This run uses the IHP SG13G2 PDK with a modified .lib file. The gates' delay, capacitance and power values were changed, so the results differ from those of the original IHP SG13G2. The other PDK files (.lef, .gds, wire RC) are unchanged.

**config.mk**
```make
export PLATFORM = ihp-sg13g2
export DESIGN_NAME = mips_multicycle_control
export DESIGN_NICKNAME = d
export VERILOG_FILES = /design/src/rtl/mips_multicycle_control.sv
export SDC_FILE = /design/constraint.sdc
export NUM_CORES = 1
export LEC_CHECK = 0
export BUFFER_PORTS_ARGS = -buffer_cell sg13g2_buf_2
export CAP_MARGIN = 20
export CORE_MARGIN = 20
export CORE_UTILIZATION = 40
export CTS_CLUSTER_SIZE = 8
export DETAILED_ROUTE_END_ITERATION = 10
export GPL_TIMING_DRIVEN = 0
export LIB_FILES = /design/modified/sg13g2_stdcell_typ_1p20V_25C.lib
export PLACE_DENSITY = 0.71
export REMOVE_ABC_BUFFERS = 1
export SETUP_SLACK_MARGIN = 0.3
export SYNTH_ARGS = -nofsm -noshare
export SYNTH_HDL_FRONTEND = slang
export SYNTH_SLANG_ARGS = --single-unit
```
**constraint.sdc**
```tcl
create_clock -name clk -period 3.6 [get_ports clk]
set_input_delay 0.72 -clock clk [delete_from_list [all_inputs] [get_ports clk]]
set_output_delay 0.72 -clock clk [all_outputs]
set_load 0.01 [all_outputs]
```
**src/rtl/mips_multicycle_control.sv**
```systemverilog
// Multicycle MIPS main control FSM: sequences fetch/decode/execute/memory/writeback
// and decodes every datapath enable from the current state. Optional build macro: ILLEGAL_TRAP_EN.
module mips_multicycle_control #(
    parameter int CNT_W = 32
) (
    input  logic             clk,
    input  logic             reset,
    input  logic [5:0]       opcode,
    input  logic [5:0]       funct,
    input  logic             aluzero,
    output logic [2:0]       alucontrol_signal,
    output logic             alusrca,
    output logic [1:0]       alusrcb,
    output logic [1:0]       pcsrc,
    output logic             pc_en,
    output logic             iord,
    output logic             memread,
    output logic             memwrite,
    output logic             irwrite,
    output logic             regdst,
    output logic             memtoreg,
    output logic             regwrite,
    output logic [3:0]       state,
    output logic [CNT_W-1:0] instr_count
`ifdef ILLEGAL_TRAP_EN
    ,
    output logic             illegal_op
`endif
);

    typedef enum logic [3:0] {
        S_FETCH    = 4'd0,
        S_DECODE   = 4'd1,
        S_MEMADR   = 4'd2,
        S_MEMREAD  = 4'd3,
        S_MEMWB    = 4'd4,
        S_MEMWRITE = 4'd5,
        S_EXECUTE  = 4'd6,
        S_ALUWB    = 4'd7,
        S_BRANCH   = 4'd8,
        S_ADDIEXEC = 4'd9,
        S_ADDIWB   = 4'd10,
        S_JUMP     = 4'd11,
        S_TRAP     = 4'd12
    } state_t;

    localparam logic [5:0] OP_RTYPE = 6'b000000;
    localparam logic [5:0] OP_LW    = 6'b100011;
    localparam logic [5:0] OP_SW    = 6'b101011;
    localparam logic [5:0] OP_BEQ   = 6'b000100;
    localparam logic [5:0] OP_ADDI  = 6'b001000;
    localparam logic [5:0] OP_J     = 6'b000010;

    localparam logic [2:0] ALU_ADD = 3'b010;
    localparam logic [2:0] ALU_SUB = 3'b110;
    localparam logic [2:0] ALU_AND = 3'b000;
    localparam logic [2:0] ALU_OR  = 3'b001;
    localparam logic [2:0] ALU_SLT = 3'b111;

    state_t           r_state;
    state_t           w_next;
    logic [CNT_W-1:0] r_count;
    logic             w_pcwrite;
    logic             w_branch;
    logic             w_retire;

    always_ff @(posedge clk or posedge reset) begin
        if (reset) begin
            r_state <= S_FETCH;
        end else begin
            r_state <= w_next;
        end
    end

    // Only terminal states (and a NOP'd decode) ever return to FETCH, so that edge marks retirement.
    assign w_retire = (w_next == S_FETCH) && (r_state != S_FETCH);

    always_ff @(posedge clk or posedge reset) begin
        if (reset) begin
            r_count <= '0;
        end else if (w_retire) begin
            r_count <= r_count + CNT_W'(1);
        end
    end

    always_comb begin
        w_next            = r_state;
        alucontrol_signal = ALU_ADD;
        alusrca           = 1'b0;
        alusrcb           = 2'b00;
        pcsrc             = 2'b00;
        w_pcwrite         = 1'b0;
        w_branch          = 1'b0;
        iord              = 1'b0;
        memread           = 1'b0;
        memwrite          = 1'b0;
        irwrite           = 1'b0;
        regdst            = 1'b0;
        memtoreg          = 1'b0;
        regwrite          = 1'b0;
        case (r_state)
            S_FETCH: begin
                memread   = 1'b1;
                irwrite   = 1'b1;
                w_pcwrite = 1'b1;
                alusrcb   = 2'b01;
                w_next    = S_DECODE;
            end
            S_DECODE: begin
                alusrcb = 2'b11;
                case (opcode)
                    OP_LW, OP_SW: w_next = S_MEMADR;
                    OP_RTYPE:     w_next = S_EXECUTE;
                    OP_BEQ:       w_next = S_BRANCH;
                    OP_ADDI:      w_next = S_ADDIEXEC;
                    OP_J:         w_next = S_JUMP;
`ifdef ILLEGAL_TRAP_EN
                    default:      w_next = S_TRAP;
`else
                    default:      w_next = S_FETCH;
`endif
                endcase
            end
            S_MEMADR: begin
                alusrca = 1'b1;
                alusrcb = 2'b10;
                w_next  = (opcode == OP_SW) ? S_MEMWRITE : S_MEMREAD;
            end
            S_MEMREAD: begin
                memread = 1'b1;
                iord    = 1'b1;
                w_next  = S_MEMWB;
            end
            S_MEMWB: begin
                regwrite = 1'b1;
                memtoreg = 1'b1;
                w_next   = S_FETCH;
            end
            S_MEMWRITE: begin
                memwrite = 1'b1;
                iord     = 1'b1;
                w_next   = S_FETCH;
            end
            S_EXECUTE: begin
                alusrca = 1'b1;
                w_next  = S_ALUWB;
                case (funct)
                    6'b100000: alucontrol_signal = ALU_ADD;
                    6'b100010: alucontrol_signal = ALU_SUB;
                    6'b100100: alucontrol_signal = ALU_AND;
                    6'b100101: alucontrol_signal = ALU_OR;
                    6'b101010: alucontrol_signal = ALU_SLT;
                    default: begin
                        alucontrol_signal = ALU_ADD;
`ifdef ILLEGAL_TRAP_EN
                        w_next = S_TRAP;
`endif
                    end
                endcase
            end
            S_ALUWB: begin
                regwrite = 1'b1;
                regdst   = 1'b1;
                w_next   = S_FETCH;
            end
            S_BRANCH: begin
                alusrca           = 1'b1;
                alucontrol_signal = ALU_SUB;
                pcsrc             = 2'b01;
                w_branch          = 1'b1;
                w_next            = S_FETCH;
            end
            S_ADDIEXEC: begin
                alusrca = 1'b1;
                alusrcb = 2'b10;
                w_next  = S_ADDIWB;
            end
            S_ADDIWB: begin
                regwrite = 1'b1;
                w_next   = S_FETCH;
            end
            S_JUMP: begin
                pcsrc     = 2'b10;
                w_pcwrite = 1'b1;
                w_next    = S_FETCH;
            end
            S_TRAP:  w_next = S_TRAP;
            default: w_next = S_FETCH;
        endcase
        // State is already FETCH during reset; suppress its strobes so nothing fires while held.
        if (reset) begin
            alucontrol_signal = ALU_ADD;
            alusrca           = 1'b0;
            alusrcb           = 2'b00;
            pcsrc             = 2'b00;
            w_pcwrite         = 1'b0;
            w_branch          = 1'b0;
            iord              = 1'b0;
            memread           = 1'b0;
            memwrite          = 1'b0;
            irwrite           = 1'b0;
            regdst            = 1'b0;
            memtoreg          = 1'b0;
            regwrite          = 1'b0;
        end
    end

    assign pc_en       = w_pcwrite | (w_branch & aluzero);
    assign state       = r_state;
    assign instr_count = r_count;

`ifdef ILLEGAL_TRAP_EN
    assign illegal_op = !reset && (r_state == S_TRAP);
`endif

endmodule
```
**ihp-sg13g2_excerpts/config.mk**
```make
# From ihp-sg13g2/config.mk (excerpt)
# A value set with ?= is a default, which the design's own settings replace.
export DONT_USE_CELLS += \
sg13g2_lgcp_1 \
sg13g2_sighold \
sg13g2_slgcp_1 \
sg13g2_dfrbp_2
export MIN_ROUTING_LAYER    ?= Metal2
export MAX_ROUTING_LAYER    ?= Metal5
```
**ihp-sg13g2_excerpts/tech.lef**
```lef
# From ihp-sg13g2/lef/sg13g2_tech.lef (excerpt)
LAYER Metal1
  TYPE ROUTING ;
  DIRECTION HORIZONTAL ;
  PITCH 0.42 ;
  WIDTH 0.16 ;
END Metal1
LAYER Metal2
  TYPE ROUTING ;
  DIRECTION VERTICAL ;
  PITCH 0.48 ;
  WIDTH 0.20 ;
END Metal2
LAYER Metal3
  TYPE ROUTING ;
  DIRECTION HORIZONTAL ;
  PITCH 0.42 ;
  WIDTH 0.20 ;
END Metal3
LAYER Metal4
  TYPE ROUTING ;
  DIRECTION VERTICAL ;
  PITCH 0.48 ;
  WIDTH 0.20 ;
END Metal4
LAYER Metal5
  TYPE ROUTING ;
  DIRECTION HORIZONTAL ;
  PITCH 0.42 ;
  WIDTH 0.20 ;
END Metal5
# From ihp-sg13g2/lef/sg13g2_stdcell.lef (excerpt)
SITE CoreSite
  CLASS CORE ;
  SIZE 0.48 BY 3.78 ;
END CoreSite
```
**ihp-sg13g2_excerpts/setRC.tcl**
```tcl
# From ihp-sg13g2/setRC.tcl (excerpt)
# kohm/um and pF/um, for estimates until the routed wires are extracted.
set_layer_rc -layer Metal2 -resistance 2.53519E-03 -capacitance 1.69121E-04
set_layer_rc -layer Metal3 -resistance 1.54329E-03 -capacitance 1.82832E-04
set_layer_rc -layer Metal4 -resistance 6.31424E-04 -capacitance 1.66454E-04
set_layer_rc -layer Metal5 -resistance 6.84051E-04 -capacitance 8.57431E-05
set_wire_rc -signal -resistance 2.07259E-03 -capacitance 1.73072E-04
set_wire_rc -clock -resistance 2.48603E-03 -capacitance 1.44812E-04
```
**ihp-sg13g2_excerpts/modified/cells.lib**
```liberty
/* modified .lib (not the original values) */
/* An excerpt, not the whole library; the values are the modified ones that the flow read. Cells:
   for some kinds of gate, the type with the most total area after synthesis (run 1). Some cells of
   the worst setup path after layout (run 1) are included. Some of that path's arcs have their delay
   table, with only the index points near the path's slews and loads. Of an arc's conditions, only
   those that set its delay on the path are kept. The other tables are samples, cut to their first
   index points. Everything else is left out. */
/* /design/modified/sg13g2_stdcell_typ_1p20V_25C.lib (modified) */
library (sg13g2_stdcell_typ_1p20V_25C) {
  delay_model : table_lookup;
  capacitive_load_unit (1,pf);
  leakage_power_unit : "1pW";
  time_unit : "1ns";
  voltage_unit : "1V";
  nom_voltage : 1.2;
  power_lut_template (POWER_7x7ds1) {
    variable_1 : input_transition_time;
    variable_2 : total_output_net_capacitance;
  }
  lu_table_template (TIMING_DELAY_7x7ds1) {
    variable_1 : input_net_transition;
    variable_2 : total_output_net_capacitance;
  }
  power_lut_template (passive_POWER_7x1ds1) {
    variable_1 : input_transition_time;
  }
  cell (sg13g2_a21oi_1) {
    area : 9.072;
    cell_leakage_power : 62.9624;
    pin (Y) {
      direction : "output";
      function : "!((A1*A2)+B1)";
      timing () {
        related_pin : "B1";
        timing_sense : negative_unate;
        timing_type : combinational;
        when : "(A1 * !A2)";
        cell_fall (TIMING_DELAY_7x7ds1) {
          index_1 ("0.0186, 0.0966, 0.174");
          index_2 ("0.001, 0.0234");
          values ( \
            "0.0336143, 0.112273", \
            "0.0665132, 0.18199", \
            "0.08402, 0.234079" \
          );
        }
      }
    }
    pin (A1) {
      direction : "input";
      capacitance : 0.00340573;
    }
    pin (A2) {
      direction : "input";
      capacitance : 0.00344592;
    }
    pin (B1) {
      direction : "input";
      capacitance : 0.00325247;
    }
  }
  cell (sg13g2_and2_1) {
    area : 9.072;
    cell_leakage_power : 68.805;
    pin (X) {
      direction : "output";
      function : "(A*B)";
      timing () {
        related_pin : "A";
        timing_sense : positive_unate;
        timing_type : combinational;
        cell_rise (TIMING_DELAY_7x7ds1) {
          index_1 ("0.0186, 0.0966, 0.174");
          index_2 ("0.001, 0.0234");
          values ( \
            "0.0914905, 0.186413", \
            "0.135912, 0.232178", \
            "0.165063, 0.262469" \
          );
        }
      }
    }
    pin (A) {
      direction : "input";
      capacitance : 0.00226288;
    }
    pin (B) {
      direction : "input";
      capacitance : 0.00225715;
    }
  }
  cell (sg13g2_buf_1) {
    area : 7.2576;
    pin (X) {
      direction : "output";
      function : "A";
      timing () {
        related_pin : "A";
        timing_sense : positive_unate;
        timing_type : combinational;
        cell_rise (TIMING_DELAY_7x7ds1) {
          index_1 ("0.0186, 0.0966");
          index_2 ("0.001, 0.0234, 0.039, 0.0648");
          values ( \
            "0.0626231, 0.145297, 0.200203, 0.290832", \
            "0.104548, 0.188027, 0.243023, 0.333509" \
          );
        }
      }
    }
    pin (A) {
      direction : "input";
      capacitance : 0.00255763;
    }
  }
  cell (sg13g2_buf_2) {
    area : 9.072;
    cell_leakage_power : 150.682;
    pin (X) {
      direction : "output";
      function : "A";
    }
    pin (A) {
      direction : "input";
      capacitance : 0.00295976;
    }
  }
  cell (sg13g2_dfrbpq_1) {
    area : 48.9888;
    cell_leakage_power : 382.887;
    pin (Q) {
      direction : "output";
      function : "IQ";
      timing () {
        related_pin : "CLK";
        timing_sense : non_unate;
        timing_type : rising_edge;
        cell_rise (TIMING_DELAY_7x7ds1) {
          index_1 ("0.0186, 0.0966");
          index_2 ("0.001, 0.0234");
          values ( \
            "0.243847, 0.345627", \
            "0.302457, 0.405135" \
          );
        }
      }
    }
    pin (CLK) {
      direction : "input";
      capacitance : 0.00235423;
      internal_power () {
        rise_power (passive_POWER_7x1ds1) {
          index_1 ("0.0186, 0.0966, 0.174");
          values ( \
            "0.00950025, 0.00916803, 0.00919073" \
          );
        }
      }
    }
    pin (D) {
      direction : "input";
      capacitance : 0.00120668;
    }
    pin (RESET_B) {
      direction : "input";
      capacitance : 0.00432366;
    }
    ff (IQ,IQN) {
      clear : "RESET_B'";
      clocked_on : "CLK";
      next_state : "D";
    }
  }
  cell (sg13g2_inv_1) {
    area : 5.4432;
    cell_leakage_power : 32.7617;
    pin (Y) {
      direction : "output";
      function : "!(A)";
      timing () {
        related_pin : "A";
        timing_sense : negative_unate;
        timing_type : combinational;
        cell_rise (TIMING_DELAY_7x7ds1) {
          index_1 ("0.0186, 0.0966, 0.174");
          index_2 ("0.001, 0.0234");
          values ( \
            "0.0275567, 0.113762", \
            "0.0533768, 0.170688", \
            "0.0662755, 0.21578" \
          );
        }
      }
    }
    pin (A) {
      direction : "input";
      capacitance : 0.00309685;
    }
  }
  cell (sg13g2_nand3_1) {
    area : 9.072;
    pin (Y) {
      direction : "output";
      function : "!(A*B*C)";
      timing () {
        related_pin : "C";
        timing_sense : negative_unate;
        timing_type : combinational;
        cell_fall (TIMING_DELAY_7x7ds1) {
          index_1 ("0.0966, 0.174");
          index_2 ("0.001, 0.0234");
          values ( \
            "0.14672, 0.396061", \
            "0.176804, 0.442824" \
          );
        }
      }
    }
    pin (A) {
      direction : "input";
      capacitance : 0.00236141;
    }
    pin (B) {
      direction : "input";
      capacitance : 0.00246778;
    }
    pin (C) {
      direction : "input";
      capacitance : 0.00244292;
    }
  }
  cell (sg13g2_nand4_1) {
    area : 10.8864;
    cell_leakage_power : 48.5331;
    pin (Y) {
      direction : "output";
      function : "!(A*B*C*D)";
      internal_power () {
        related_pin : "D";
        rise_power (POWER_7x7ds1) {
          index_1 ("0.0186, 0.0966, 0.174");
          index_2 ("0.001, 0.0234, 0.039");
          values ( \
            "0.00316456, 0.00311372, 0.0031101", \
            "0.0028904, 0.00300092, 0.00293178", \
            "0.00292109, 0.00292546, 0.00295978" \
          );
        }
      }
    }
    pin (A) {
      direction : "input";
      capacitance : 0.00235424;
    }
    pin (B) {
      direction : "input";
      capacitance : 0.00246848;
    }
    pin (C) {
      direction : "input";
      capacitance : 0.00248384;
    }
    pin (D) {
      direction : "input";
      capacitance : 0.00245946;
    }
  }
  cell (sg13g2_nor2_1) {
    area : 7.2576;
    pin (Y) {
      direction : "output";
      function : "!(A+B)";
      timing () {
        related_pin : "B";
        timing_sense : negative_unate;
        timing_type : combinational;
        cell_rise (TIMING_DELAY_7x7ds1) {
          index_1 ("0.0966, 0.174, 0.3294, 0.6408");
          index_2 ("0.001, 0.0234");
          values ( \
            "0.0880606, 0.306814", \
            "0.106718, 0.357038", \
            "0.13218, 0.445248", \
            "0.166459, 0.577815" \
          );
        }
      }
    }
    pin (A) {
      direction : "input";
      capacitance : 0.00294946;
    }
    pin (B) {
      direction : "input";
      capacitance : 0.00283149;
    }
  }
  cell (sg13g2_nor4_1) {
    area : 10.8864;
    cell_leakage_power : 49.8809;
    pin (Y) {
      direction : "output";
      function : "!(A+B+C+D)";
    }
    pin (A) {
      direction : "input";
      capacitance : 0.00289715;
    }
    pin (B) {
      direction : "input";
      capacitance : 0.00291291;
    }
    pin (C) {
      direction : "input";
      capacitance : 0.00288316;
    }
    pin (D) {
      direction : "input";
      capacitance : 0.00274761;
    }
  }
  cell (sg13g2_o21ai_1) {
    area : 9.072;
    cell_leakage_power : 82.316;
    pin (Y) {
      direction : "output";
      function : "!((A1+A2)*B1)";
      timing () {
        related_pin : "A1";
        timing_sense : negative_unate;
        timing_type : combinational;
        cell_rise (TIMING_DELAY_7x7ds1) {
          index_1 ("0.0186, 0.0966");
          index_2 ("0.001, 0.0234, 0.039");
          values ( \
            "0.0875624, 0.292951, 0.433589", \
            "0.124906, 0.335402, 0.47641" \
          );
        }
      }
    }
    pin (A1) {
      direction : "input";
      capacitance : 0.00256238;
    }
    pin (A2) {
      direction : "input";
      capacitance : 0.00253886;
    }
    pin (B1) {
      direction : "input";
      capacitance : 0.00243932;
    }
  }
  cell (sg13g2_or2_1) {
    area : 9.072;
    cell_leakage_power : 106.852;
    pin (X) {
      direction : "output";
      function : "(A+B)";
      timing () {
        related_pin : "B";
        timing_sense : positive_unate;
        timing_type : combinational;
        cell_rise (TIMING_DELAY_7x7ds1) {
          index_1 ("0.0966, 0.174, 0.3294");
          index_2 ("0.001, 0.0234, 0.039");
          values ( \
            "0.0958647, 0.169483, 0.217736", \
            "0.11965, 0.194203, 0.242277", \
            "0.152538, 0.230943, 0.27878" \
          );
        }
      }
    }
    pin (A) {
      direction : "input";
      capacitance : 0.00249344;
    }
    pin (B) {
      direction : "input";
      capacitance : 0.00232009;
    }
  }
  cell (sg13g2_xnor2_1) {
    area : 14.5152;
    cell_leakage_power : 116.86;
    pin (Y) {
      direction : "output";
      function : "!(A^B)";
      timing () {
        related_pin : "A";
        timing_sense : non_unate;
        timing_type : combinational;
        cell_rise (TIMING_DELAY_7x7ds1) {
          index_1 ("0.0186, 0.0966");
          index_2 ("0.001, 0.0234, 0.039");
          values ( \
            "0.0766985, 0.262845, 0.389649", \
            "0.115532, 0.308202, 0.435519" \
          );
        }
      }
      internal_power () {
        related_pin : "B";
        rise_power (POWER_7x7ds1) {
          index_1 ("0.0186, 0.0966, 0.174");
          index_2 ("0.001, 0.0234");
          values ( \
            "0.0109774, 0.0109318", \
            "0.0105121, 0.0107297", \
            "0.0105198, 0.0107489" \
          );
        }
      }
    }
    pin (A) {
      direction : "input";
      capacitance : 0.00590288;
    }
    pin (B) {
      direction : "input";
      capacitance : 0.00534273;
    }
  }
}
```
# results with the modified .lib
### Cells and area after synthesis (run 1), for the excerpt's cell types

Cells by type
* dfrbpq_1: number 36, area 1763.6 um^2
* xnor2_1: number 30, area 435.5 um^2
* nand4_1: number 13, area 141.5 um^2
* nand3_1: number 15, area 136.1 um^2
* nor4_1: number 8, area 87.1 um^2
* a21oi_1: number 9, area 81.6 um^2
* nor2_1: number 10, area 72.6 um^2
* and2_1: number 7, area 63.5 um^2
* inv_1: number 11, area 59.9 um^2
* o21ai_1: number 4, area 36.3 um^2
* buf_2: number 3, area 27.2 um^2
* or2_1: number 3, area 27.2 um^2
* buf_1: number 3, area 21.8 um^2
* other types (14): number 50, area 524.2 um^2
* total: number 202, area 3478.1 um^2

### Slew, load and delay along the final worst setup path (run 1)

Loads are pin plus wire capacitance. Wire resistance can move a delay away from a plain table lookup.

* kind: input to output
* input arrival: 0.7200 ns

Arcs
* buf_2: arc A to X, edges fall to fall, input wire delay 0.0001 ns, input transition 0.0001 ns, load capacitance 0.0151 pF, cell delay 0.0897 ns
* buf_1: arc A to X, edges fall to fall, input wire delay 0.0001 ns, input transition 0.0435 ns, load capacitance 0.0365 pF, cell delay 0.1861 ns
* inv_1: arc A to Y, edges fall to rise, input wire delay 0.0007 ns, input transition 0.1488 ns, load capacitance 0.0038 pF, cell delay 0.0794 ns
* buf_1: arc A to X, edges rise to rise, input wire delay 0.0000 ns, input transition 0.0622 ns, load capacitance 0.0346 pF, cell delay 0.2083 ns
* buf_2: arc A to X, edges rise to rise, input wire delay 0.0002 ns, input transition 0.1848 ns, load capacitance 0.0422 pF, cell delay 0.2337 ns
* nand3_1: arc C to Y, edges rise to fall, input wire delay 0.0003 ns, input transition 0.1222 ns, load capacitance 0.0088 pF, cell delay 0.2454 ns
* nor2_1: arc B to Y, edges fall to rise, input wire delay 0.0000 ns, input transition 0.1977 ns, load capacitance 0.0073 pF, cell delay 0.1839 ns
* or2_1: arc B to X, edges rise to rise, input wire delay 0.0001 ns, input transition 0.1552 ns, load capacitance 0.0036 pF, cell delay 0.1224 ns
* a21oi_1: arc B1 to Y, edges rise to fall, input wire delay 0.0000 ns, input transition 0.0390 ns, load capacitance 0.0035 pF, cell delay 0.0520 ns
* inv_1: arc A to Y, edges fall to rise, input wire delay 0.0000 ns, input transition 0.1377 ns, load capacitance 0.0037 pF, cell delay 0.0764 ns
* buf_2: arc A to X, edges rise to rise, input wire delay 0.0000 ns, input transition 0.0596 ns, load capacitance 0.0155 pF, cell delay 0.1235 ns

* arrival time: 2.3228 ns
* required time: 2.8800 ns
* setup slack: 0.5572 ns

# results with the modified .lib
==> results of run 1 <==
-- how the worst max path moves through the flow --
stage,startpoint,end,slack [ns]
2_1_floorplan,reset,pc_en,0.58
3_3_place_gp,reset,pc_en,0.02
3_5_place_dp,reset,pc_en,0.41
4_1_cts,reset,pc_en,0.40
5_1_grt,reset,pc_en,0.36
6_report,reset,pc_en,0.56
-- routing by layer --
metal,share of wire,global-route usage
Metal4,0.018,0
Metal5,0,0
Metal3,0.42,0.0867
Metal2,0.57,0.152
-- critical path, cell delays in order --
cell and delay [ns]:
buf_2 0.09, buf_1 0.19, inv_1 0.08, buf_1 0.21, buf_2 0.23, nand3_1 0.25
nor2_1 0.18, or2_1 0.12, a21oi_1 0.05, inv_1 0.08, buf_2 0.12
-- per-stage QoR --
step	cells	area, um^2	util
2_1_floorplan	196	3430	-
3_5_place_dp	280	4160	0.516
3_3_place_gp	262	4030	0.500
5_1_grt	293	4320	0.537
4_1_cts	293	4320	0.536
6_report	293	4320	0.537
-- area by class of cell --
class / instances / share of cell area
flip-flops and latches: 36 / 0.408
repair buffers: 84 / 0.169
multi-input cells: 149 / 0.372
clock buffers: 13 / 0.0369
inverters: 11 / 0.0138
-- layout by cell type (no fill, tap or decap), types with 7 or more instances in the layout --
master / instances
buf_1: 21
nand4_1: 13
inv_1: 11
xnor2_1: 30
nand3_1: 15
dfrbpq_1: 36
a21oi_1: 9
buf_2: 67
nor3_1: 9
and2_1: 7
nor2_1: 10
nand2_1: 16
buf_4: 9
nor4_1: 8
-- flip-flops by register name, summed over array words and instances (netlist names) --
register / flops
instr_count: 32
state: 4
-- power groups by stage --
| stage | sequential, W | clock [W] | combinational [W] |
|---|---|---|---|
| floorplan | 0.000576 | 0 | 0.000141 |
| global placement | 0.000578 | 0 | 0.000255 |
| detailed placement | 0.000559 | 0 | 0.000306 |
| CTS | 0.000552 | 0.000215 | 0.000307 |
| global route | 0.000556 | 0.000230 | 0.000336 |
| finish | 0.000552 | 0.000209 | 0.000303 |
-- cell families (layout without fill, tap and decap cells) --
kind of cell,Yosys count,after routing
xor gates and xnor gates,35,35
and+or+nand+nor,95,95
DFF,36,36
AOI/OAI and AO/OA,19,19
buffers and inverters,17,108
==> impl_metrics.csv, run 1 <==
group,metric,value,unit
global_routing,grt_pass1_wl,11.2,mm
routing,ant_nets,0,
yosys,synth.top_cells.by_area,"dfrbpq_1 51%, xnor2_1 13%, nand4_1 4.1%",
final_layout,drive_gt1_frac,0.273,
yosys,syn-cell-area,3480,um^2
routing,drcViolationCount,0,
critical_path,r2r-start,"state[1]$_DFF_PP0_",
global_routing,grt_max_degree,9,
global_routing,grt.overflow.total,0,
yosys,synthFlopType,"dfrbpq_1",
yosys,yosys.area_share.xor_xnor,0.146,
worst_hold_path,holdPathEnd,"instr_count[31]$_DFFE_PP0P_",
floorplan,dieHeight,133,um
global_routing,grt_pass1_vias,1725,
worst_hold_path,hold_path.class,"reg -> reg",
clocking,cts_buffers,9,
place,routabilityCongestion,0.524,
worst_hold_path,hold_depth,1,
routing,drt-total-wl,7.24,mm
yosys,yosys_warnings,1,
sta,rsz0062_at_grt,"no",
clocking,path_clk_slew,0.05,ns
place,io_buffer_count,66,
final_layout,fill_cells,475,
worst_hold_path,worstHoldStart,"instr_count[31]$_DFFE_PP0P_",
clocking,htreeDepth,3,
critical_path,rr_worst_depth,10,
power,combPwrFrac,0.285,
sta,whs,0.456,ns
power,switching_share,0.264,
critical_path,required,2.88,ns
final_layout,num-nets-final,306,
power,seqPwrFrac,0.519,
power,clockPowerShare,0.196,
power,switchingPower,0.000281,W
sta,skew,0.00406,ns
job,cap_violations,0,
critical_path,setup.worst_path.start_class,"input port",
yosys,synth_comb_area_leader,"simple AND/OR/NAND/NOR gates",
place,dpl_worst_slack,0.413,ns
global_routing,grt_antenna_before_repair,0,
sta,period_share,0.845,
clocking,cts_hold_buf,0,
floorplan,nWellTaps,0,
floorplan,die_x,133,um
critical_path,arrival,2.32,ns
yosys,synth_compound_area_frac,0.0553,
critical_path,reg2reg_setup_slack,0.78,ns
yosys,yosys-mux-area-fraction,0,
power,p_int,0.000784,W
routing,via_per_inst,5.85,
sta,fin_setup_tns,0,ns
floorplan,dieArea,17800,um^2
routing,vias,1714,
yosys,synth_cell_types,27,
clocking,post-cts-setup-buffers,0,
floorplan,num_rows,23,
clocking,cts_tree,"done",
yosys,synth.largest_area_cell,"dfrbpq_1",
floorplan,start_util,0.432,
floorplan,core_area,8050,um^2
yosys,syn_inst,202,
routing,routedWlPerCell,24.7,um
final_layout,diodes,0,
sta,drv_slew,0,
place,dp_hpwl,5.85,mm
sta,period_minus_slack,3.04,ns
yosys,synth_common_cells,"36 x dfrbpq_1, 30 x xnor2_1, 16 x nand2_1, 15 x nand3_1, 13 x nand4_1",
yosys,yosysMostFrequentCell,"dfrbpq_1",
critical_path,cp_max_fo,8,
power,leakage,131,nW
routing,wl_metal4,133,um
sta,hold_violations,0,
status,status,"complete, no violations",
yosys,synth-seq-cells,36,
clocking,numClockSinks,36,
routing,wl_metal3,3.01,mm
sta,fin_ws,0.557,ns
sta,worst_slew_pin_slew,0.489,ns
power,finalPower,0.00106,W
sta,final-setup-viol-count,0,
routing,drt-pass1-iter-count,4,
routing,metal2_length,4.09,mm
critical_path,rr_endpoint,"instr_count[7]$_DFFE_PP0P_",
routing,drt_iter0_markers,68,
critical_path,worstSetupEndpointType,"output pin",
clocking,clk_path_buf_depth,2,
final_layout,multi_input_comb_area,1610,um^2
final_layout,seqCellArea,1760,um^2
global_routing,grt_usage,0.0576,
sta,relSlewSlack,0.805,
sta,fmax,329,MHz
critical_path,critPathKind,"in -> out",
power,p_per_area,246,nW/um^2
yosys,synth-simple-area-share,0.260,
power,ir_drop,1970,uV
final_layout,syn2layout_area_growth,24.3,%
floorplan,io_pins,67,
clocking,cts-root-buf,"buf_4",
sta,drv_fanout,0,
yosys,ys_seq_area_frac,0.507,
yosys,synth.top_cell.area_share,0.507,
clocking,post_cts_resized,0,
clocking,clk-insertion-delay-late,0.30,ns
yosys,avgSynthCellArea,17.2,um^2
Note: power is estimated with default switching activity, not from simulation.
==> run 2: changes to the inputs <==
--- a/config.mk
+++ b/config.mk
@@ -5,6 +5,7 @@
 export SDC_FILE = /design/constraint.sdc
 export NUM_CORES = 1
 export LEC_CHECK = 0
+export ABC_AREA = 1
 export BUFFER_PORTS_ARGS = -buffer_cell sg13g2_buf_2
 export CAP_MARGIN = 20
 export CORE_MARGIN = 20
@@ -13,7 +14,7 @@
 export DETAILED_ROUTE_END_ITERATION = 10
 export GPL_TIMING_DRIVEN = 0
 export LIB_FILES = /design/modified/sg13g2_stdcell_typ_1p20V_25C.lib
-export PLACE_DENSITY = 0.71
+export PLACE_DENSITY = 0.74
 export REMOVE_ABC_BUFFERS = 1
 export SETUP_SLACK_MARGIN = 0.3
 export SYNTH_ARGS = -nofsm -noshare
==> constraint.sdc (replaced) <==
create_clock -name clk -period 2.71 [get_ports clk]
set_input_delay 0.542 -clock clk [delete_from_list [all_inputs] [get_ports clk]]
set_output_delay 0.542 -clock clk [all_outputs]
set_load 0.01 [all_outputs]
# results with the modified .lib
==> run 2 against run 1 <==
Net effect:
- the run now ends with setup timing unresolved
- first-iteration DRC count rose by 69%
- power rose by 50%
- design area grew 25%
- area after synthesis decreased by 0.47%
- final cell count increased by 47%
- die area down 0.33%
- clock-buffer cell count unchanged
- synthesized cell count increased by 14%
- clock power is 34% higher
- critical path depth rose by 18
- flip-flop and latch count stayed put
==> impl_metrics.csv, run 2 <==
group,metric,value,unit
global_routing,grt.overflow.total,0,
critical_path,setup.worst_path.start_class,"flip-flop",
sta,worst_slew_pin_slew,0.283,ns
place,dp_hpwl,5.80,mm
final_layout,diodes,0,
critical_path,critPathKind,"reg -> reg",
place,dp.cells,305,
yosys,synth.largest_area_cell,"dfrbpq_1",
global_routing,grt_max_degree,9,
critical_path,path_common_cell,"buf_1",
power,p_int,0.00114,W
routing,vias,2231,
clocking,clk_path_buf_depth,2,
worst_hold_path,worstHoldStart,"instr_count[31]$_DFFE_PP0P_",
floorplan,start_util,0.430,
sta,fin_setup_tns,-6.17,ns
sta,fin_ws,-0.398,ns
sta,hold_violations,0,
final_layout,drive_gt1_frac,0.381,
critical_path,cp_max_fo,5,
power,finalPower,0.00160,W
sta,rsz0062_at_grt,"yes",
clocking,cts_hold_buf,0,
critical_path,crit_start,"state[2]$_DFF_PP0_",
power,leakage,110,nW
power,switching_share,0.288,
clocking,htreeDepth,3,
routing,routedWlPerCell,21.4,um
job,cap_violations,0,
sta,drv_fanout,0,
yosys,yosysMostFrequentCell,"nor2_1",
power,switchingPower,0.000460,W
floorplan,core_area,8050,um^2
yosys,synthFlopType,"dfrbpq_1",
power,ir_drop,4700,uV
status,violations,"setup timing",
global_routing,grt_antenna_before_repair,0,
routing,drt-total-wl,9.22,mm
routing,drcViolationCount,0,
status,status,"finished with violations",
global_routing,grt_usage,0.0718,
place,routabilityCongestion,0.511,
critical_path,r2r-start,"state[2]$_DFF_PP0_",
final_layout,fill_cells,431,
floorplan,dieHeight,133,um
clocking,path_clk_slew,0.05,ns
critical_path,arrival,3.19,ns
sta,period_share,1.15,
global_routing,grt_pass1_vias,2182,
floorplan,io_pins,67,
clocking,numClockSinks,36,
floorplan,nWellTaps,0,
sta,fmax,322,MHz
place,io_buffer_count,66,
final_layout,final_cells,431,
routing,ant_nets,0,
yosys,avgSynthCellArea,15.0,um^2
yosys,synth.top_cells.by_area,"dfrbpq_1 51%, nor2_1 8.2%, xnor2_1 8.0%",
final_layout,largest_register_ffs,32,
clocking,cts-root-buf,"buf_4",
critical_path,reg2reg_setup_slack,-0.40,ns
routing,via_per_inst,5.18,
routing,drt-pass1-iter-count,4,
global_routing,grt_pass1_wl,13.9,mm
critical_path,worstSetupEndpointType,"flip-flop",
yosys,ys_seq_area_frac,0.509,
yosys,yosys_warnings,1,
power,clockPowerShare,0.175,
yosys,synth_cell_types,21,
yosys,synth-seq-cells,36,
sta,skew,0.00674,ns
critical_path,required,2.80,ns
clocking,cts_tree,"done",
critical_path,cp_slowest_cell,"dfrbpq_2",
yosys,syn_inst,231,
yosys,synth_common_cells,"39 x nor2_1, 36 x dfrbpq_1, 36 x inv_1, 25 x nand2_1, 19 x xnor2_1",
power,seqPwrFrac,0.467,
sta,relSlewSlack,0.887,
power,p_per_area,295,nW/um^2
clocking,clk-insertion-delay-late,0.30,ns
sta,final-setup-viol-count,21,
final_layout,final_common_cell,"buf_1",
clocking,cts_buffers,9,
sta,drv_slew,0,
floorplan,dieArea,17700,um^2
sta,period_minus_slack,3.11,ns
final_layout,syn2layout_area_growth,56.4,%
floorplan,die_x,133,um
routing,drt_iter0_markers,115,
floorplan,num_rows,23,
yosys,syn-cell-area,3460,um^2
final_layout,final_cell_mix,"101 x buf_1, 84 x buf_2, 28 x dfrbpq_1",
power,combPwrFrac,0.358,
critical_path,max_stage_delay,0.35,ns
yosys,synth.top_cell.area_share,0.509,
final_layout,num-nets-final,444,
worst_hold_path,hold_path.class,"reg -> reg",
sta,whs,0.458,ns
-- run 2: cell types whose count changed after synthesis, moves of 7 or more --
| cell | delta |
|---|---|
| inv_1 | +25 |
| nand2_1 | +9 |
| nand4_1 | -7 |
| nor2_1 | +29 |
| nor4_1 | -7 |
| xnor2_1 | -11 |
-- run 2: layer usage --
metal	share of wire	wire (um)	GRT usage
Metal5	0	0	0
Metal2	0.60	5570	0.211
Metal3	0.34	3170	0.0912
Metal4	0.052	482	0.00134
-- run 2: repair_timing --
| item | in CTS | in global routing |
|---|---|---|
| setup buffers | 97 | 16 |
| resized for setup | 40 | 50 |
| pin swaps | 19 | 22 |
| setup endpoints to repair | 30 | 38 |
-- run 2: power groups by stage --
stage	Clock (W)	Combinational, W	Sequential, W
after CTS	0.000287	0.000505	0.000744
after detailed placement	0	0.000383	0.000757
after global routing	0.000305	0.000628	0.000753
after floorplan	0	0.000205	0.000761
final	0.000280	0.000572	0.000747
after global placement	0	0.000377	0.000754
-- run 2: cell families after synthesis --
family	count (synthesis)	share of synthesized area
AOI/OAI and AO/OA	20	0.0534
xor gates and xnor gates	22	0.0922
buffers and inverters	36	0.0566
DFF	36	0.509
and+or+nand+nor	117	0.288
-- run 2: layout make-up --
class / instances / area [um^2] / area share
sequential: 36 / 1780 / 0.328
multi-input combinational: 159 / 1670 / 0.308
timing repair buffer: 187 / 1590 / 0.294
inverter: 36 / 220 / 0.0405
clock buffer: 13 / 160 / 0.0295
-- run 2: path summary, 6_finish.rpt --
path,end,cells after the start
max in group asynchronous,instr_count[28]$_DFFE_PP0P_,6
setup reg to reg,state[2]$_DFF_PP0_,29
setup / recovery,state[2]$_DFF_PP0_,29
hold / removal,instr_count[31]$_DFFE_PP0P_,1
min in group asynchronous,state[1]$_DFF_PP0_,4
hold reg to reg,instr_count[31]$_DFFE_PP0P_,1
-- run 2: worst max-delay path, delay by kind of cell, from the launching register on --
kind                   cells  cell delay [ns]
buffers and inverters     25             2.10
flip-flops                 1             0.35
AND/OR/NAND/NOR            4             0.43
-- run 2: through the flow --
| stage | worst slack [ns] | utilization | instance area [um^2] |
|---|---|---|---|
| floorplan | -0.454 | - | 3460 |
| global placement | -1.15 | 0.504 | 4060 |
| detailed placement | -1.19 | 0.511 | 4120 |
| CTS | -0.206 | 0.635 | 5110 |
| global route | -0.706 | 0.672 | 5410 |
| finish | -0.398 | 0.672 | 5410 |
==> run 3: changes to the inputs <==
--- a/config.mk
+++ b/config.mk
@@ -6,7 +6,7 @@
 export NUM_CORES = 1
 export LEC_CHECK = 0
 export ABC_AREA = 1
-export BUFFER_PORTS_ARGS = -buffer_cell sg13g2_buf_2
+export BUFFER_PORTS_ARGS = -buffer_cell sg13g2_buf_1
 export CAP_MARGIN = 20
 export CORE_MARGIN = 20
 export CORE_UTILIZATION = 40
@@ -14,7 +14,7 @@
 export DETAILED_ROUTE_END_ITERATION = 10
 export GPL_TIMING_DRIVEN = 0
 export LIB_FILES = /design/modified/sg13g2_stdcell_typ_1p20V_25C.lib
-export PLACE_DENSITY = 0.74
+export PLACE_DENSITY_LB_ADDON = 0.12
 export REMOVE_ABC_BUFFERS = 1
 export SETUP_SLACK_MARGIN = 0.3
 export SYNTH_ARGS = -nofsm -noshare
# results with the modified .lib
==> run 3 against run 2 <==
Net effect:
- the flow still finishes with violations (setup timing)
- first-iteration DRC count fell by 36%
- clock skew fell by 0.00087 ns
- wire length fell by 18%
- critical endpoint is now instr_count[19]$_DFFE_PP0P_
==> impl_metrics.csv, run 3 (synthesis gave the netlist of run 2 again) <==
group,metric,value,unit
sta,fin_ws,-0.163,ns
power,p_per_area,314,nW/um^2
critical_path,critPathKind,"reg -> reg",
floorplan,start_util,0.430,
sta,period_minus_slack,2.87,ns
sta,drv_slew,0,
sta,final-setup-viol-count,13,
final_layout,final_cell_mix,"105 x buf_1, 28 x dfrbpq_1, 27 x nor2_1",
sta,rsz0062_at_grt,"yes",
routing,ant_nets,0,
final_layout,final_cells,359,
floorplan,dieArea,17700,um^2
sta,drv_fanout,0,
critical_path,required,2.81,ns
sta,hold_violations,0,
place,dp_hpwl,5.53,mm
place,io_buffer_count,66,
floorplan,core_area,8050,um^2
global_routing,grt.overflow.total,0,
clocking,numClockSinks,36,
floorplan,dieHeight,133,um
global_routing,grt_usage,0.0593,
critical_path,setup.worst_path.start_class,"flip-flop",
critical_path,max_stage_delay,0.34,ns
global_routing,grt_pass1_vias,1836,
clocking,cts_hold_buf,0,
routing,routedWlPerCell,21.0,um
worst_hold_path,hold_path.class,"reg -> reg",
worst_hold_path,holdPathEnd,"instr_count[31]$_DFFE_PP0P_",
routing,vias,1794,
power,ir_drop,3050,uV
critical_path,reg2reg_setup_slack,-0.16,ns
critical_path,cp_max_fo,4,
critical_path,arrival,2.98,ns
critical_path,r2r-start,"state[2]$_DFF_PP0_",
routing,via_per_inst,5.00,
global_routing,grt_antenna_before_repair,0,
clocking,path_clk_slew,0.05,ns
place,dp.cells,305,
floorplan,die_x,133,um
sta,fmax,348,MHz
critical_path,rr_worst_depth,15,
final_layout,diodes,0,
status,violations,"setup timing",
floorplan,num_rows,23,
sta,fin_setup_tns,-1.33,ns
job,cap_violations,0,
final_layout,num-nets-final,372,
clocking,clk-insertion-delay-late,0.30,ns
final_layout,final_common_cell,"buf_1",
final_layout,largest_register_ffs,32,
clocking,htreeDepth,3,
power,leakage,120,nW
place,routabilityCongestion,0.494,
worst_hold_path,worstHoldStart,"instr_count[31]$_DFFE_PP0P_",
sta,relSlewSlack,0.881,
sta,period_share,1.06,
clocking,cts-root-buf,"buf_4",
status,status,"finished with violations",
routing,drt-pass1-iter-count,4,
sta,skew,0.00587,ns
floorplan,nWellTaps,0,
critical_path,worstSetupEndpointType,"flip-flop",
final_layout,syn2layout_area_growth,36.8,%
routing,drcViolationCount,0,
clocking,clk_path_buf_depth,2,
global_routing,grt_pass1_wl,11.5,mm
sta,worst_slew_pin_slew,0.299,ns
routing,drt-total-wl,7.55,mm
final_layout,fill_cells,462,
clocking,cts_tree,"done",
routing,drt_iter0_markers,74,
clocking,cts_buffers,9,
critical_path,crit_chain,"nor2_2, inv_2, nor2_1, nor2_2, nand3_1, nor2_2, nand2_2, nor3_2, buf_1, nand3_1, buf_2, nor3_2, buf_2, nand3_1, xnor2_1",
global_routing,grt_max_degree,9,
final_layout,drive_gt1_frac,0.223,
worst_hold_path,hold_depth,1,
critical_path,cp_slowest_cell,"dfrbpq_2",
floorplan,io_pins,67,
critical_path,rr_endpoint,"instr_count[19]$_DFFE_PP0P_",
-- run 3: worst max-delay path by stage --
stage	startpoint	to	depth (start not counted)
after floorplan	opcode[2]	instr_count[29]$_DFFE_PP0P_	10
after global placement	opcode[2]	instr_count[31]$_DFFE_PP0P_	11
after detailed placement	opcode[2]	instr_count[29]$_DFFE_PP0P_	12
after CTS	instr_count[3]$_DFFE_PP0P_	instr_count[29]$_DFFE_PP0P_	12
after global routing	state[0]$_DFF_PP0_	instr_count[19]$_DFFE_PP0P_	16
final	state[2]$_DFF_PP0_	instr_count[19]$_DFFE_PP0P_	15
-- run 3: timing repair --
item / 4_1_cts / 5_1_grt
pin swaps: 15 / 23
setup endpoints to repair: 34 / 32
cloned: 0 / 0
setup buffers: 25 / 16
resized for setup: 37 / 32
-- run 3: area by class of cell --
type	instances	area, um^2	share of cell area
Clock buffer	13	160	0.0337
Sequential cell	36	1780	0.375
Timing Repair Buffer	115	945	0.200
Multi-Input combinational cell	159	1640	0.346
Inverter	36	214	0.0452
-- run 3: worst max-delay path, delay by kind of cell, from the launching register on --
| kind | cells | cell delay (ns) |
|---|---|---|
| XOR/XNOR | 1 | 0.20 |
| buffers and inverters | 4 | 0.55 |
| flip-flops | 1 | 0.34 |
| AND/OR/NAND/NOR | 10 | 1.58 |
-- run 3: through the flow --
stage | area (um^2) | setup WS, ns | power (W) | util | hold slack, ns
2_1_floorplan | 3460 | -0.454 | 0.000966 | - | 0.458
3_5_place_dp | 4000 | -1.19 | 0.00111 | 0.497 | 0.444
3_3_place_gp | 3940 | -1.27 | 0.00110 | 0.489 | 0.434
4_1_cts | 4490 | -0.234 | 0.00145 | 0.557 | 0.458
6_report | 4740 | -0.163 | 0.00149 | 0.588 | 0.455
5_1_grt | 4740 | -0.424 | 0.00158 | 0.588 | 0.474
-- run 3: metal layers --
metal	routed length, um	vias up	track usage	part of all wire
Metal3	3040	23	0.0894	0.40
Metal5	0	-	0	0
Metal2	4400	753	0.156	0.58
Metal4	111	0	0	0.015
Metal1	-	1018	-	-
-- run 3: power breakdown --
| group | internal, W | switching, W | total (W) |
|---|---|---|---|
| Clock | 0.000165 | 0.000115 | 0.000280 |
| Combinational | 0.000191 | 0.000269 | 0.000460 |
| Sequential | 0.000706 | 0.0000412 | 0.000747 |
| Total | 0.00106 | 0.000426 | 0.00149 |
